===== src/rtl/contador_mod_7seg_if.sv =====
// Control/load bus and display outputs of the two-digit BCD modulo counter.
// master drives requests and observes the count; slave is the counter itself.
interface contador_mod_7seg_if;
  localparam int unsigned BCD_W = 4;
  localparam int unsigned SEG_W = 7;

  logic             en;
  logic             up;
  logic             clr;
  logic             load;
  logic [BCD_W-1:0] load_dez;
  logic [BCD_W-1:0] load_uni;
  logic [BCD_W-1:0] bcd_dez;
  logic [BCD_W-1:0] bcd_uni;
  logic [SEG_W-1:0] seg_dez;
  logic [SEG_W-1:0] seg_uni;
  logic             carry;
  logic             err;

  modport master (
    output en, up, clr, load, load_dez, load_uni,
    input  bcd_dez, bcd_uni, seg_dez, seg_uni, carry, err
  );

  modport slave (
    input  en, up, clr, load, load_dez, load_uni,
    output bcd_dez, bcd_uni, seg_dez, seg_uni, carry, err
  );
endinterface


===== src/rtl/contador_mod_7seg.sv =====
// Two-digit BCD up/down modulo counter with clear/load and registered
// 7-segment encoding of both digits; carry pulses on wrap or borrow.
module contador_mod_7seg #(
  parameter int unsigned MODULO          = 60,
  parameter bit          SEG_ATIVO_BAIXO = 1'b0
) (
  input logic               clk,
  input logic               rst_n,
  contador_mod_7seg_if.slave bus
);
  localparam int unsigned BCD_W   = 4;
  localparam int unsigned SEG_W   = 7;
  localparam int unsigned VAL_W   = 8;
  localparam logic [BCD_W-1:0] MAX_DEZ = BCD_W'((MODULO - 1) / 10);
  localparam logic [BCD_W-1:0] MAX_UNI = BCD_W'((MODULO - 1) % 10);
  localparam logic [BCD_W-1:0] NINE    = BCD_W'(9);

  // BCD digit to segments (g..a), polarity applied for common-anode displays
  function automatic logic [SEG_W-1:0] seg_code(input logic [BCD_W-1:0] d);
    logic [SEG_W-1:0] s;
    case (d)
      4'd0:    s = 7'h3F;
      4'd1:    s = 7'h06;
      4'd2:    s = 7'h5B;
      4'd3:    s = 7'h4F;
      4'd4:    s = 7'h66;
      4'd5:    s = 7'h6D;
      4'd6:    s = 7'h7D;
      4'd7:    s = 7'h07;
      4'd8:    s = 7'h7F;
      4'd9:    s = 7'h6F;
      default: s = 7'h00;
    endcase
    return SEG_ATIVO_BAIXO ? ~s : s;
  endfunction

  localparam logic [SEG_W-1:0] SEG_ZERO = seg_code(4'd0);

  logic [BCD_W-1:0] next_dez;
  logic [BCD_W-1:0] next_uni;
  logic             next_carry;
  logic             next_err;
  logic [VAL_W-1:0] load_val;
  logic             load_ok;
  logic             at_max;
  logic             at_zero;

  // Next count, carry and err with clr > load > en priority
  always_comb begin
    next_dez   = bus.bcd_dez;
    next_uni   = bus.bcd_uni;
    next_carry = 1'b0;
    next_err   = 1'b0;

    load_val = VAL_W'(bus.load_dez) * VAL_W'(10) + VAL_W'(bus.load_uni);
    load_ok  = (bus.load_dez <= NINE) && (bus.load_uni <= NINE) &&
               (load_val < VAL_W'(MODULO));
    at_max   = (bus.bcd_dez == MAX_DEZ) && (bus.bcd_uni == MAX_UNI);
    at_zero  = (bus.bcd_dez == '0) && (bus.bcd_uni == '0);

    if (bus.clr) begin
      next_dez = '0;
      next_uni = '0;
    end else if (bus.load) begin
      if (load_ok) begin
        next_dez = bus.load_dez;
        next_uni = bus.load_uni;
      end else begin
        next_err = 1'b1;
      end
    end else if (bus.en) begin
      if (bus.up) begin
        if (at_max) begin
          next_dez   = '0;
          next_uni   = '0;
          next_carry = 1'b1;
        end else if (bus.bcd_uni == NINE) begin
          next_uni = '0;
          next_dez = bus.bcd_dez + BCD_W'(1);
        end else begin
          next_uni = bus.bcd_uni + BCD_W'(1);
        end
      end else begin
        if (at_zero) begin
          next_dez   = MAX_DEZ;
          next_uni   = MAX_UNI;
          next_carry = 1'b1;
        end else if (bus.bcd_uni == '0) begin
          next_uni = NINE;
          next_dez = bus.bcd_dez - BCD_W'(1);
        end else begin
          next_uni = bus.bcd_uni - BCD_W'(1);
        end
      end
    end
  end

  // Segments encoded from the next-state digits so they track bcd_* exactly
  always_ff @(posedge clk or negedge rst_n) begin
    if (!rst_n) begin
      bus.bcd_dez <= '0;
      bus.bcd_uni <= '0;
      bus.seg_dez <= SEG_ZERO;
      bus.seg_uni <= SEG_ZERO;
      bus.carry   <= 1'b0;
      bus.err     <= 1'b0;
    end else begin
      bus.bcd_dez <= next_dez;
      bus.bcd_uni <= next_uni;
      bus.seg_dez <= seg_code(next_dez);
      bus.seg_uni <= seg_code(next_uni);
      bus.carry   <= next_carry;
      bus.err     <= next_err;
    end
  end
endmodule

===== src/flat_wrapper.sv =====
// flat-port wrapper written by rule: the top's interface ports become plain ports
module contador_mod_7seg_flat 
#(
  parameter int unsigned MODULO          = 60,
  parameter bit          SEG_ATIVO_BAIXO = 1'b0
)
  (clk, rst_n, bus_en, bus_up, bus_clr, bus_load, bus_load_dez, bus_load_uni, bus_bcd_dez, bus_bcd_uni, bus_seg_dez, bus_seg_uni, bus_carry, bus_err);
  contador_mod_7seg_if bus_i ();
  input logic clk;
  input logic rst_n;
  input wire logic [$bits(bus_i.en)-1:0] bus_en;
  input wire logic [$bits(bus_i.up)-1:0] bus_up;
  input wire logic [$bits(bus_i.clr)-1:0] bus_clr;
  input wire logic [$bits(bus_i.load)-1:0] bus_load;
  input wire logic [$bits(bus_i.load_dez)-1:0] bus_load_dez;
  input wire logic [$bits(bus_i.load_uni)-1:0] bus_load_uni;
  output wire logic [$bits(bus_i.bcd_dez)-1:0] bus_bcd_dez;
  output wire logic [$bits(bus_i.bcd_uni)-1:0] bus_bcd_uni;
  output wire logic [$bits(bus_i.seg_dez)-1:0] bus_seg_dez;
  output wire logic [$bits(bus_i.seg_uni)-1:0] bus_seg_uni;
  output wire logic [$bits(bus_i.carry)-1:0] bus_carry;
  output wire logic [$bits(bus_i.err)-1:0] bus_err;
  assign bus_i.en = bus_en;
  assign bus_i.up = bus_up;
  assign bus_i.clr = bus_clr;
  assign bus_i.load = bus_load;
  assign bus_i.load_dez = bus_load_dez;
  assign bus_i.load_uni = bus_load_uni;
  assign bus_bcd_dez = bus_i.bcd_dez;
  assign bus_bcd_uni = bus_i.bcd_uni;
  assign bus_seg_dez = bus_i.seg_dez;
  assign bus_seg_uni = bus_i.seg_uni;
  assign bus_carry = bus_i.carry;
  assign bus_err = bus_i.err;
  contador_mod_7seg #(.MODULO(MODULO), .SEG_ATIVO_BAIXO(SEG_ATIVO_BAIXO)) u_core (.clk(clk), .rst_n(rst_n), .bus(bus_i));
endmodule

===== config.mk =====
export PLATFORM = asap7
export DESIGN_NAME = contador_mod_7seg_flat
export DESIGN_NICKNAME = d
export VERILOG_FILES = /design/src/rtl/contador_mod_7seg_if.sv /design/src/rtl/contador_mod_7seg.sv /design/src/flat_wrapper.sv
export SDC_FILE = /design/constraint.sdc
export NUM_CORES = 1
export LEC_CHECK = 0
export ABC_AREA = 1
export ABC_CLOCK_PERIOD_IN_PS = 350
export BUFFER_PORTS_ARGS = -buffer_cell BUFx2_ASAP7_75t_R
export CAP_MARGIN = 40
export CORE_ASPECT_RATIO = 2
export CORE_UTILIZATION = 55
export CORNER = TC
export DETAILED_ROUTE_END_ITERATION = 8
export PLACE_DENSITY = 0.77
export SYNTH_ARGS = -nofsm -noshare
export SYNTH_HDL_FRONTEND = slang
export SYNTH_SLANG_ARGS = --single-unit

===== constraint.sdc =====
# times in ps, capacitances in fF
create_clock -name clk -period 350 [get_ports clk]
set_input_delay 70 -clock clk [delete_from_list [all_inputs] [get_ports clk]]
set_output_delay 70 -clock clk [all_outputs]
set_load 1 [all_outputs]

-- Word level (Yosys, flattened, before mapping)
Memories as Yosys holds them, arrays and structs flattened. A register that Yosys moved wholly into a read port is not among the register bits.
Index checks and enable logic that the tools add are counted.
- reduce and logical (&&, ||, !) cells: 8
- add/sub/neg operators: 5
- magnitude comparators: 3
- equality and inequality tests: 2
- multiply operators: 1
- multiplexer cells: 27
- operator list (cell ; count):
    2-to-1 mux 4 bit ; 18
    2-to-1 mux 1 bit ; 9
    adder 4 x 1 -> 4 bit (second input constant) ; 2
    adder 8 x 4 -> 8 bit ; 1
    less-or-equal comparator 4 bit (second input constant) ; 2
    logical NOT 4 bit ; 2
    < comparator 8 x 6 -> 1 bit (second input constant) ; 1
    subtractor 4 x 1 -> 4 bit (second input constant) ; 2
    multiplier 4 x 3 -> 7 bit (second input constant) ; 1
    == test 4 x 3 -> 1 bit (second input constant) ; 1
    == test 4 bit (second input constant) ; 1
    logical AND 1 bit ; 4
    logical NOT 1 bit ; 2
- logic and storage cells: 52
- output and inout bits: 24
- memories kept: 2
- ROM bits: 224
- bits of input ports: 14
- flip-flop bits (word level): 10
- memories (name ; words ; width ; rd ports ; clocked after memory_dff ; write ports ; line ; source):
    (no name shown) ; 16 ; 7 ; 1 ; 1 ; 0 ; contador_mod_7seg.sv:21 ; case (d)
    (no name shown) ; 16 ; 7 ; 1 ; 1 ; 0 ; contador_mod_7seg.sv:21 ;

-- Logic depth before layout (Yosys ltp)
Gate-level depths: netlist (run 1).
- depth in word-level cells: 7
- depth in mapped cells: 13
- depth with buffers taken out: 12

-- Worst setup path after synthesis (run 1)
No wires, ideal clock.
- path type: reg2reg
- start: register u_core.bus.bcd_uni[0] (netlist name)
- end: register u_core.bus.seg_dez[1] (netlist name)
- data arrival time: 309.0 ps
- period minus slack after synthesis: 327.5 ps
- setup time: 18.6 ps
- data required time: 331.4 ps
- cell stages (with the launch flop): 12
- path buffers: 0
- slack: 22.5 ps
- cell sequence: DFFASRHQNx1 -> NAND2x2 -> NOR2x2 -> NAND2x2 -> NOR2x1 -> OAI21x1 -> AOI21x1 -> OAI21x1 -> NOR2x2 -> OAI21x1 -> NAND2x1 -> INVx2
- longest elaborated chain between the ends: 7
- elaborated cells between the ends (all ways): 12
- classes of those cells: 1 x eq/ne; 8 x mux; 3 x reduce/logical
- ends and longest elaborated chain (what ; line ; source):
    == test 4 bit or logical NOT 4 bit (tied branches) ; - ;
    2-to-1 mux 4 bit, or another cell as far along ; contador_mod_7seg.sv:77 ; end else if (bus.bcd_uni == NINE) begin
    2-to-1 mux 4 bit, on equally long branches ; contador_mod_7seg.sv:73, contador_mod_7seg.sv:84 ;
    2-to-1 mux 4 bit (*) ; contador_mod_7seg.sv:72 ; if (bus.up) begin
    2-to-1 mux 4 bit (*) ; contador_mod_7seg.sv:71 ; end else if (bus.en) begin
    2-to-1 mux 4 bit (*) ; contador_mod_7seg.sv:64 ; end else if (bus.load) begin
    2-to-1 mux 4 bit (*) ; contador_mod_7seg.sv:61 ; if (bus.clr) begin
Mark *: on every way between the ends. The rest lies on a longest branch, timed or not.

-- Worst setup path after layout (run 1)
- start: register u_core.bus.bcd_uni[3] (netlist name)
- end: register u_core.bus.seg_dez[6] (netlist name)
- longest elaborated chain between the ends: 7
- elaborated cells between the ends (all ways): 12
- classes of those cells: 1 x eq/ne; 8 x mux; 3 x reduce/logical
- ends and longest elaborated chain (what ; line):
    == test 4 bit or logical NOT 4 bit (tied branches) ; -
    2-to-1 mux 4 bit, or another cell as far along ; contador_mod_7seg.sv:77
    2-to-1 mux 4 bit, on equally long branches ; contador_mod_7seg.sv:73, contador_mod_7seg.sv:84
    2-to-1 mux 4 bit (*) ; contador_mod_7seg.sv:72
    2-to-1 mux 4 bit (*) ; contador_mod_7seg.sv:71
    2-to-1 mux 4 bit (*) ; contador_mod_7seg.sv:64
    2-to-1 mux 4 bit (*) ; contador_mod_7seg.sv:61
Marked as above.

==> qor.csv, run 1 <==
stage,metric,value,unit
timing,setup_slack,13.51,ps
setup_path,cp_cell_sequence,NAND2x1 -> NOR2x2 -> NAND2x2 -> NOR2x1 -> OAI21x1 -> AOI21x1 -> NOR2x1 -> INVx1 -> OAI21x1 -> INVx2 -> AOI21x1,
run_status,status,completed,
setup_path,worst_r2r_endpoint,u_core.bus.seg_dez[6]$_DFF_PN0_,
timing,relSlewSlack,0.6053,
clock_tree,clock_sinks,24,
timing,setup_viol,0,
logic_synthesis,ys_types,30,
global_routing,grt_pass1_vias,2135,
setup_path,critPathBufInv,2,
setup_path,worstSetupPathType,flip-flop to flip-flop,
power_and_ir_drop,p_switching,0.09198,mW
logic_synthesis,synth-seq-cells,24,
power_and_ir_drop,p_int,0.1342,mW
logic_synthesis,synth_cells,241,
power_and_ir_drop,clkPwrFrac,0.188,
setup_path,worstPathArrival,369,ps
setup_path,r2r_start,u_core.bus.bcd_uni[3]$_DFF_PN0_,
clock_tree,clkTransAtPathRegs,41,ps
clock_tree,insertion_delay,50,ps
placement,dp_slack,10.26,ps
power_and_ir_drop,seqPwrFrac,0.351,
timing,min_period,336.5,ps
placement,hpwl,504.6,µm
floorplan,start_util,0.5614,
clock_tree,htreeDepth,1,
cells_and_area,fillers,312,
timing,fmax,2.972,GHz
timing,min_period_over_period,0.9614,
power_and_ir_drop,ir_worst_vdd,2627,µV
setup_path,reg2regPathDepth,11,
timing,skew,4.791,ps
placement,io_buffers,37,
floorplan,die-area,89.55,µm²
power_and_ir_drop,power.leakage,27.34,nW
floorplan,die_w,7.210,µm
detailed_routing,ant_nets,0,
setup_path,critPathMaxStageDelay,84,ps
detailed_routing,drt_pass1_iterations,2,
detailed_routing,vias,2151,
floorplan,io-pin-count,38,
clock_tree,cts_tree,built,
timing,worstMarginPinSlew,126.3,ps
clock_tree,hold_buffers,0,
global_routing,grt_max_degree,25,
placement,dp_cells,383,
timing,hold_viol,0,
setup_path,critPathMaxFanout,4,
logic_synthesis,seq_area_frac_synth,0.3047,
min_path,hold_path.class,input port to asynchronous set/reset pin,
timing,report.final.slew_viol_count,0,
logic_synthesis,mappedNetlistArea,29.86,µm²
timing,setup_tns,0,ps
power_and_ir_drop,swShare,0.4067,
clock_tree,cts_max_path_buffers,2,
power_and_ir_drop,powerDensity,6124,nW/µm²
detailed_routing,drt-vias-per-instance,5.515,
global_routing,grt_usage,0.08443,
detailed_routing,drt-total-wl,577,µm
cells_and_area,nets,329,
floorplan,core,53.19,µm²
floorplan,num_rows,38,
clock_tree,root_buffer,BUFx2,
detailed_routing,drt_iter0_drc,32,
detailed_routing,drc,0,
detailed_routing,wl_per_cell,1.479,µm
cells_and_area,multiInputGateArea,17.20,µm²
setup_path,crit_family,simple AND/OR/NAND/NOR gates,
cells_and_area,drive_above_1_share,0.3376,
power_and_ir_drop,p_comb_frac,0.460,
global_routing,overflow,0,
cells_and_area,register_area,9.098,µm²
logic_synthesis,async_flop_share,1.000,
placement,gp_congestion,0.5483,
cells_and_area,stdcell_count,390,
clock_tree,cts_buffers,3,
setup_path,crit_path_start_kind,flip-flop,
logic_synthesis,avgSynthCellArea,0.1239,µm²
timing,whs,26.54,ps
logic_synthesis,ys_warn_count,1,
cells_and_area,syn_to_final_growth,23.68,%
global_routing,grt_pass1_wl,950,µm
setup_path,reg2reg_setup_slack,14,ps
logic_synthesis,synthFlopType,DFFASRHQNx1,
flow_run,drv_cap,0,
cells_and_area,n_antenna_cell,0,
setup_path,endpoint_kind,flip-flop,
setup_path,crit_slowest_cell,DFFASRHQNx1,
setup_path,cp.required,383,ps
floorplan,die_h,12.42,µm
power by group through the flow:
stage | Sequential (mW) | Combinational (mW) | Clock, mW
finish | 0.0794 | 0.104 | 0.0426
global route | 0.0798 | 0.110 | 0.0456
CTS | 0.0803 | 0.102 | 0.0432
detailed placement | 0.0826 | 0.102 | 0
global placement | 0.0826 | 0.101 | 0
floorplan | 0.0809 | 0.0785 | 0
area by class of cell:
class                      instances  area share
inverter                          48     0.06514
tie                               24     0.02842
multi-input combinational        157      0.4659
tap                               76     0.06001
clock buffer                       4     0.01066
timing repair buffer              57      0.1236
sequential                        24      0.2463
worst reg2reg max path: stages, from the launching register on:
cell and delay [ps]:
DFFASRHQNx1 84, NAND2x1 33, NOR2x2 24, NAND2x2 27, NOR2x1 16, OAI21x1 15, AOI21x1 18, NOR2x1 24
INVx1 20, OAI21x1 22, INVx2 20, AOI21x1 17
worst max path at each step:
stage | startpoint | to | depth (start not counted) | slack [ps]
4_1_cts | u_core.bus.bcd_uni[1]$_DFF_PN0_ | u_core.bus.seg_dez[1]$_DFF_PN1_ | 12 | 6
5_1_grt | u_core.bus.bcd_uni[3]$_DFF_PN0_ | u_core.bus.seg_dez[5]$_DFF_PN1_ | 11 | -0.2
2_1_floorplan | u_core.bus.bcd_uni[0]$_DFF_PN0_ | u_core.bus.seg_dez[1]$_DFF_PN1_ | 11 | 22
6_report | u_core.bus.bcd_uni[3]$_DFF_PN0_ | u_core.bus.seg_dez[6]$_DFF_PN0_ | 11 | 14
3_5_place_dp | u_core.bus.bcd_uni[1]$_DFF_PN0_ | u_core.bus.seg_dez[2]$_DFF_PN1_ | 11 | 10
3_3_place_gp | u_core.bus.bcd_uni[1]$_DFF_PN0_ | u_core.bus.seg_dez[0]$_DFF_PN1_ | 11 | 13
per-layer routing:
metal,global-route usage,vias up,routed length (µm)
M6,0,0,0
M5,0.03418,0,26
M1,-,875,-
M4,0.01905,29,36
M7,0,-,0
M2,0.1434,1153,170
M3,0.2065,94,344
cell usage in the layout, fill, tap and decap left out, types with 10 or more instances in the layout:
cell type / n
INVx2: 10
DFFASRHQNx1: 24
AOI21x1: 28
AO21x1: 10
NAND2x1: 21
TIEHIx1: 24
NOR2x1: 24
INVx1: 33
BUFx2: 40
OAI21x1: 32
BUFx3: 18
state kept, by name, summed over array words and instances (netlist names):
signal and cells:
u_core.bus.err 1, u_core.bus.seg_dez 7, u_core.bus.bcd_dez 4, u_core.bus.carry 1
u_core.bus.seg_uni 7, u_core.bus.bcd_uni 4
kinds of logic after synthesis:
family	Yosys count	share of synthesized area
AOI/OAI and AO/OA	79	0.2983
and+or+nand+nor	75	0.2593
buffers and inverters	59	0.1196
DFF	24	0.3047
xor gates and xnor gates	3	0.01660
other	1	0.001465
repair_timing:
action	in CTS	in global routing
hold endpoints to repair	0	0
endpoints found under the setup margin	0	6
setup buffers	0	3
gates resized for setup	0	1
cell usage after synthesis, drive strengths merged (3+ instances only):
cell       instances  area share
AND2               9       0.026
AND3               3      0.0088
AO21              10       0.029
AOI21             28        0.11
BUF               11       0.039
DFFASRHQN         24        0.30
INV               48       0.081
NAND2             26       0.086
NAND3              5       0.031
NOR2              30       0.098
OA21               6       0.021
OAI21             32        0.13
per-stage QoR:
step                      total power, mW    util  area (µm²)
after CTS                          0.2256  0.6861       36.49
after global placement             0.1839  0.6787       36.10
after detailed placement           0.1844  0.6787       36.10
after floorplan                    0.1594       -       30.87
final                              0.2262  0.6944       36.93
after global routing               0.2351  0.6944       36.93
No activity file was read; power rests on OpenSTA's default activity.
==> run 2, diff against run 1 <==
--- a/config.mk
+++ b/config.mk
@@ -10,10 +10,10 @@
 export BUFFER_PORTS_ARGS = -buffer_cell BUFx2_ASAP7_75t_R
 export CAP_MARGIN = 40
 export CORE_ASPECT_RATIO = 2
-export CORE_UTILIZATION = 55
+export CORE_UTILIZATION = 57
 export CORNER = TC
 export DETAILED_ROUTE_END_ITERATION = 8
-export PLACE_DENSITY = 0.77
+export PLACE_DENSITY = 0.8
 export SYNTH_ARGS = -nofsm -noshare
 export SYNTH_HDL_FRONTEND = slang
 export SYNTH_SLANG_ARGS = --single-unit
==> run 2 against run 1 <==
Net effect:
- register-to-register slack better by 2 ps
- count of clock-buffer cells in the layout fell by 1
- final area down 0.43%
- routed wire length is 1.4% lower
- core utilization is 3.1 points higher
- maximum frequency rose by 0.66%
- hold slack improved by 0.99 ps
- critical path depth up 1
- first-iteration DRC count down 63%
- largest cell class unchanged
==> qor.csv, run 2 (synthesized netlist as in run 1, its figures left out) <==
stage,metric,value,unit,change
run_status,status,completed,,
cells_and_area,reg.largest.list,"u_core.bus.seg_dez: 7 flops, u_core.bus.seg_uni: 7 flops",,
floorplan,core,50.71,µm²,-4.7%
power_and_ir_drop,power.leakage,27.18,nW,-0.55%
setup_path,critPathBufInv,3,,+1
detailed_routing,drt_pass1_iterations,2,,unchanged
min_path,hold_path.class,input port to asynchronous set/reset pin,,
detailed_routing,drt-total-wl,569,µm,-1.4%
detailed_routing,drt_iter0_drc,12,,-63%
timing,min_period,334.3,ps,-2.204 ps
timing,worstMarginPinSlew,124.4,ps,-1.845 ps
timing,setup_viol,0,,unchanged
detailed_routing,drc,0,,unchanged
global_routing,grtUsagem3,0.2044,,-0.002105
clock_tree,clock_sinks,24,,unchanged
setup_path,cpMostUsedCell,AOI21x1,,
timing,rsz0062_at_grt,false,,
cells_and_area,final_cell_mix,"40 x BUFx2, 33 x INVx1, 32 x OAI21x1, 28 x AOI21x1, 25 x NOR2x1",,
detailed_routing,wl_m4,33,µm,-8.3%
detailed_routing,wl_m2,168,µm,-1.2%
cells_and_area,multiInputGateArea,17.15,µm²,-0.34%
setup_path,cp_cell_sequence,BUFx3 -> INVx4 -> NAND2x2 -> NOR2x1 -> NAND3x1 -> NOR2x1 -> NAND2x1 -> NAND3x1 -> AOI21x1 -> BUFx3 -> AOI21x1 -> AOI21x1,,
power_and_ir_drop,total_power,0.2198,mW,-2.8%
flow_run,drv_cap,0,,unchanged
clock_tree,insertion_delay,51,ps,about the same
cells_and_area,syn_to_final_growth,23.14,%,
power_and_ir_drop,swShare,0.4251,,+0.01840
setup_path,crit_path_start_kind,flip-flop,,
cells_and_area,nets,329,,unchanged
placement,dp_slack,11.42,ps,+1.164 ps
clock_tree,hold_buffers,0,,unchanged
cells_and_area,register_area,9.098,µm²,unchanged
timing,setup_slack,15.72,ps,+2.204 ps
clock_tree,cts_setup_buffers,0,,unchanged
power_and_ir_drop,clkPwrFrac,0.163,,-0.025
clock_tree,htreeDepth,1,,unchanged
timing,min_period_over_period,0.9551,,-0.006296
power_and_ir_drop,p_comb_frac,0.476,,+0.016
setup_path,worstSetupPathType,flip-flop to flip-flop,,
placement,gp_congestion,0.5554,,+1.3%
timing,whs,27.54,ps,+0.9944 ps
clock_tree,cts_tree,built,,
setup_path,endpoint_kind,flip-flop,,
detailed_routing,m3_length,342,µm,-0.58%
global_routing,grt_busiest_layer,M3,,
floorplan,die_h,12.23,µm,-1.5%
placement,hpwl,494,µm,-2.1%
clock_tree,root_buffer,BUFx2,,
global_routing,grt_use_m2,0.1524,,+0.008987
floorplan,die-area,87.07,µm²,-2.8%
global_routing,grt_usage,0.08538,,+0.0009459
cells_and_area,fillers,301,,-3.5%
clock_tree,clkTransAtPathRegs,42,ps,about the same
setup_path,cp.required,384,ps,about the same
power_and_ir_drop,seqPwrFrac,0.361,,+0.010
cells_and_area,drive_above_1_share,0.3344,,-0.003185
cells_and_area,final_common_cell,BUFx2,,
power_and_ir_drop,powerDensity,5978,nW/µm²,-2.4%
detailed_routing,drt-vias-per-instance,5.619,,+1.9%
global_routing,overflow,0,,unchanged
floorplan,io-pin-count,38,,unchanged
timing,skew,4.381,ps,-0.4095 ps
timing,setup_tns,0,ps,unchanged
global_routing,grt_max_degree,25,,unchanged
clock_tree,cts_buffers,3,,unchanged
timing,hold_viol,0,,unchanged
setup_path,crit_family,simple AND/OR/NAND/NOR gates,,
power_and_ir_drop,ir_worst_vdd,2209,µV,-16%
global_routing,gr-usage-m4,0.01548,,-0.003566
power_and_ir_drop,p_int,0.1264,mW,-5.8%
floorplan,die_w,7.117,µm,-1.3%
clock_tree,cts_max_path_buffers,2,,unchanged
timing,fmax,2.991,GHz,+0.66%
setup_path,worstPathArrival,368,ps,about the same
cells_and_area,n_antenna_cell,0,,unchanged
setup_path,critPathMaxFanout,6,,+2
timing,relSlewSlack,0.6111,,+0.005766
timing,report.final.slew_viol_count,0,,unchanged
placement,io_buffers,37,,unchanged
global_routing,grt_pass1_vias,2174,,+1.8%
detailed_routing,vias,2180,,+1.3%
global_routing,grt_pass1_wl,953,µm,+0.32%
detailed_routing,ant_nets,0,,unchanged
floorplan,num_rows,37,,-2.6%
setup_path,critPathMaxStageDelay,77,ps,-7 ps
detailed_routing,wl_per_cell,1.466,µm,-0.88%
power_and_ir_drop,p_switching,0.09345,mW,+1.6%
clock_tree,cts_resized,0,,unchanged
floorplan,start_util,0.5889,,+0.02745
setup_path,crit_slowest_cell,DFFASRHQNx1,,
==> run 2: cell count changes in the layout (fill, tap and decap cells not counted), sizes merged <==
cell and change:
INV +1, BUF -1
==> run 2: area by class of cell <==
type,instances,share of cell area
repair buffers,57,0.1257
clock buffers,3,0.005948
inverters,48,0.06542
flip-flops and latches,24,0.2474
clock inverters,1,0.001983
tie cells,24,0.02855
well taps,74,0.05868
multi-input cells,157,0.4663
==> run 2: final timing paths <==
path                                                  from                         endpoint  slack, ps  cells after the start
setup reg to reg           u_core.bus.bcd_uni[3]$_DFF_PN0_  u_core.bus.seg_dez[5]$_DFF_PN1_         16                     12
max in group asynchronous                            rst_n  u_core.bus.seg_uni[4]$_DFF_PN1_        256                      1
hold reg to reg            u_core.bus.bcd_dez[3]$_DFF_PN0_  u_core.bus.bcd_dez[3]$_DFF_PN0_        102                      3
min in group clk                                   bus_clr  u_core.bus.bcd_dez[0]$_DFF_PN0_         39                      2
setup / recovery           u_core.bus.bcd_uni[3]$_DFF_PN0_  u_core.bus.seg_dez[5]$_DFF_PN1_         16                     12
hold / removal                                       rst_n       u_core.bus.carry$_DFF_PN0_         28                      1
==> run 2: worst register-to-register path, stage by stage (launching register included) <==
cell	delay, ps
DFFASRHQNx1	77
BUFx3	28
INVx4	8
NAND2x2	16
NOR2x1	25
NAND3x1	27
NOR2x1	16
NAND2x1	15
NAND3x1	14
AOI21x1	34
BUFx3	32
AOI21x1	10
AOI21x1	14
==> run 2: power by group through the flow <==
stage | registers [mW] | logic (mW) | clock network [mW]
finish | 0.0794 | 0.105 | 0.0358
CTS | 0.0806 | 0.102 | 0.0363
detailed placement | 0.0829 | 0.102 | 0
global placement | 0.0830 | 0.101 | 0
floorplan | 0.0809 | 0.0785 | 0
global route | 0.0798 | 0.110 | 0.0386
==> run 2: per-layer routing <==
| layer | up-vias | share of wire |
|---|---|---|
| M7 | - | 0 |
| M3 | 105 | 0.60 |
| M5 | 0 | 0.044 |
| M2 | 1170 | 0.30 |
| M1 | 877 | - |
| M6 | 0 | 0 |
| M4 | 28 | 0.058 |
==> run 2: per-stage QoR <==
step / std cells / util / area, µm²
2_1_floorplan: 264 / - / 30.87
3_3_place_gp: 381 / 0.7119 / 36.10
3_5_place_dp: 381 / 0.7119 / 36.10
4_1_cts: 385 / 0.7177 / 36.39
5_1_grt: 388 / 0.7251 / 36.77
6_report: 388 / 0.7251 / 36.77
==> run 3, diff against run 2 <==
--- a/config.mk
+++ b/config.mk
@@ -5,8 +5,7 @@
 export SDC_FILE = /design/constraint.sdc
 export NUM_CORES = 1
 export LEC_CHECK = 0
-export ABC_AREA = 1
-export ABC_CLOCK_PERIOD_IN_PS = 350
+export ABC_CLOCK_PERIOD_IN_PS = 355
 export BUFFER_PORTS_ARGS = -buffer_cell BUFx2_ASAP7_75t_R
 export CAP_MARGIN = 40
 export CORE_ASPECT_RATIO = 2
==> constraint.sdc (replaced) <==
# times in ps, capacitances in fF
create_clock -name clk -period 355 [get_ports clk]
set_input_delay 71 -clock clk [delete_from_list [all_inputs] [get_ports clk]]
set_output_delay 71 -clock clk [all_outputs]
set_load 1 [all_outputs]
==> run 3 against run 2 <==
Net effect:
- die area up 0.46%
- global-route usage up 0.084 points
- flip-flop and latch count unchanged
- non-clock buffer count down 3
- worst setup slack worse by 3.2 ps
- first-iteration DRC count rose to 5.9 times the previous value
- critical endpoint is now u_core.bus.seg_dez[6]$_DFF_PN0_
- cell count down 2.8%
==> qor.csv, run 3 <==
stage,metric,value,unit,change
global_routing,grt_pass1_wl,989,µm,+3.8%
logic_synthesis,yosysTopAreaCell,DFFASRHQNx1,,
cells_and_area,final_cell_mix,"40 x BUFx2, 28 x INVx1, 24 x DFFASRHQNx1, 24 x TIEHIx1, 16 x BUFx3",,
logic_synthesis,synthFlopType,DFFASRHQNx1,,
detailed_routing,drt_pass1_iterations,4,,+2
global_routing,overflow,0,,unchanged
detailed_routing,drt_iter0_drc,71,,+59
setup_path,crit_slowest_cell,DFFASRHQNx1,,
global_routing,grt_pass1_vias,2328,,+7.1%
logic_synthesis,yosys.area.top_type_share,0.3029,,-0.001775
setup_path,critPathMaxStageDelay,82,ps,+6 ps
run_status,status,completed,,
timing,skew,3.076,ps,-1.305 ps
cells_and_area,reg.largest.list,"u_core.bus.seg_dez: 7 flops, u_core.bus.seg_uni: 7 flops",,
detailed_routing,drt-vias-per-instance,6.268,,+12%
cells_and_area,n_antenna_cell,0,,unchanged
detailed_routing,ant_nets,0,,unchanged
clock_tree,cts_buffers,3,,unchanged
power_and_ir_drop,swShare,0.3785,,-0.04656
detailed_routing,vias,2363,,+8.4%
clock_tree,cts_tree,built,,
logic_synthesis,avgSynthCellArea,0.1262,µm²,+1.9%
logic_synthesis,synth.most_common_cell,INVx1,,
floorplan,die_w,7.132,µm,+0.21%
floorplan,num_rows,37,,unchanged
min_path,hold_path.class,input port to asynchronous set/reset pin,,
floorplan,die-area,87.47,µm²,+0.46%
timing,setup_viol,0,,unchanged
setup_path,worst_r2r_endpoint,u_core.bus.seg_dez[6]$_DFF_PN0_,,
placement,gp_congestion,0.5373,,-3.3%
setup_path,endpoint_kind,flip-flop,,
power_and_ir_drop,p_switching,0.08307,mW,-11%
detailed_routing,drt-total-wl,591,µm,+3.9%
power_and_ir_drop,powerDensity,6056,nW/µm²,+1.3%
logic_synthesis,async_flop_share,1.000,,unchanged
setup_path,worstSetupPathType,flip-flop to flip-flop,,
timing,min_period_over_period,0.9649,,+0.009762
timing,setup_tns,0,ps,unchanged
detailed_routing,drc,0,,unchanged
logic_synthesis,synth-seq-cells,24,,unchanged
placement,dp_slack,2.342,ps,-9.080 ps
setup_path,cp_cell_sequence,AND5x1 -> OR2x2 -> AND4x1 -> OA31x2 -> OR2x2 -> AO21x1 -> AND3x1,,
logic_synthesis,ys_warn_count,1,,unchanged
setup_path,reg2regPathDepth,7,,-5
clock_tree,hold_buffers,0,,unchanged
setup_path,crit_path_start_kind,flip-flop,,
floorplan,die_h,12.26,µm,+0.25%
power_and_ir_drop,total_power,0.2194,mW,-0.18%
global_routing,grt_max_degree,25,,unchanged
power_and_ir_drop,seqPwrFrac,0.366,,+0.005
timing,rsz0062_at_grt,false,,
power_and_ir_drop,power.leakage,25.77,nW,-5.2%
cells_and_area,syn_to_final_growth,20.63,%,
clock_tree,insertion_delay,47,ps,-4 ps
floorplan,start_util,0.5923,,+0.003451
cells_and_area,drive_above_1_share,0.3927,,+0.05834
detailed_routing,wl_per_cell,1.568,µm,+6.9%
cells_and_area,final_common_cell,BUFx2,,
clock_tree,root_buffer,BUFx2,,
setup_path,reg2reg_setup_slack,12,ps,-3 ps
clock_tree,clock_sinks,24,,unchanged
logic_synthesis,synthTopCellsByArea,"DFFASRHQNx1 30%, AO21x1 4.4%, NOR2x1 4.4%",,
setup_path,cp.required,387,ps,+4 ps
power_and_ir_drop,p_comb_frac,0.494,,+0.018
timing,relSlewSlack,0.6302,,+0.01908
clock_tree,clkTransAtPathRegs,35,ps,-6 ps
timing,fmax,2.919,GHz,-2.4%
setup_path,cpMostUsedCell,OR2x2,,
power_and_ir_drop,p_int,0.1363,mW,+7.9%
logic_synthesis,seq_area_frac_synth,0.3029,,-0.001775
timing,worstMarginPinSlew,118.3,ps,-6.104 ps
clock_tree,cts_setup_buffers,0,,unchanged
timing,min_period,342.5,ps,+8.241 ps
timing,report.final.slew_viol_count,0,,unchanged
clock_tree,htreeDepth,1,,unchanged
power_and_ir_drop,ir_worst_vdd,3343,µV,+51%
logic_synthesis,mappedNetlistArea,30.04,µm²,+0.59%
power_and_ir_drop,clkPwrFrac,0.139,,-0.024
setup_path,critPathMaxFanout,14,,+8
clock_tree,cts_max_path_buffers,2,,unchanged
logic_synthesis,synth_cells,238,,-1.2%
global_routing,grt_usage,0.08622,,+0.0008411
floorplan,core,50.71,µm²,unchanged
logic_synthesis,yosys-top-cells-count,"28 x INVx1, 24 x DFFASRHQNx1, 15 x AO21x1, 15 x NOR2x1, 13 x AND3x1",,
timing,hold_viol,0,,unchanged
setup_path,r2r_start,u_core.bus.bcd_uni[1]$_DFF_PN0_,,
cells_and_area,nets,319,,-3.0%
clock_tree,cts_resized,0,,unchanged
setup_path,worstPathArrival,375,ps,+7 ps
logic_synthesis,ys_types,42,,+40%
placement,io_buffers,37,,unchanged
flow_run,drv_cap,0,,unchanged
cells_and_area,fillers,309,,+2.7%
floorplan,io-pin-count,38,,unchanged
placement,hpwl,499,µm,+1.0%
timing,setup_slack,12.48,ps,-3.241 ps
[run 3: area by class of cell]
type	instances	area, µm²	area share
inverter	37	1.808	0.04990
tap	74	2.158	0.05956
timing repair buffer	54	4.243	0.1171
tie	24	1.050	0.02897
multi-input combinational	161	17.66	0.4873
clock buffer	3	0.2187	0.006036
sequential	24	9.098	0.2511
[run 3: cell families after synthesis]
logic type / synth area share
and+or+nand+nor: 0.2684
AOI/OAI and AO/OA: 0.2927
buffers and inverters: 0.1078
DFF: 0.3029
xor gates and xnor gates: 0.02670
other: 0.001456
[run 3: how the worst max path moves through the flow]
stage	start	endpoint	slack (ps)	depth (start not counted)
finish	u_core.bus.bcd_uni[1]$_DFF_PN0_	u_core.bus.seg_dez[6]$_DFF_PN0_	12	7
global route	u_core.bus.bcd_uni[1]$_DFF_PN0_	u_core.bus.seg_dez[6]$_DFF_PN0_	5	7
CTS	u_core.bus.bcd_uni[3]$_DFF_PN0_	u_core.bus.seg_dez[6]$_DFF_PN0_	4	7
detailed placement	bus_load_dez[3]	u_core.bus.seg_uni[3]$_DFF_PN1_	2	9
global placement	bus_load_dez[3]	u_core.bus.seg_uni[6]$_DFF_PN0_	7	9
floorplan	bus_load	u_core.bus.seg_dez[3]$_DFF_PN1_	31	9
[run 3: through the flow]
stage          hold WS (ps)  cell area (µm²)    util  instances
3_3_place_gp          91.96            35.93  0.7085        373
3_5_place_dp          91.08            35.93  0.7085        373
5_1_grt               33.31            36.23  0.7145        377
4_1_cts               33.88            36.14  0.7128        376
2_1_floorplan         44.33            31.04       -        261
6_report              32.84            36.23  0.7145        377
[run 3: power groups by stage]
| stage | registers [mW] | clock network (mW) | logic (mW) |
|---|---|---|---|
| 2_1_floorplan | 0.0801 | 0 | 0.0866 |
| 3_3_place_gp | 0.0828 | 0 | 0.106 |
| 3_5_place_dp | 0.0829 | 0 | 0.107 |
| 4_1_cts | 0.0807 | 0.0310 | 0.108 |
| 5_1_grt | 0.0809 | 0.0336 | 0.114 |
| 6_report | 0.0804 | 0.0306 | 0.108 |
[run 3: layer usage]
metal	global-route usage	vias to the layer above	routed length, µm
M1	-	936	-
M6	0	0	0
M3	0.2093	112	344
M5	0.04101	0	30
M7	0	-	0
M4	0.01877	22	42
M2	0.1420	1293	173
[run 3: worst max-delay path: cells and delay by family, from the launching register on]
kind	cells	cell delay (ps)
AND/OR/NAND/NOR	5	170
flip-flops	1	82
AO/OA/AOI/OAI	2	71
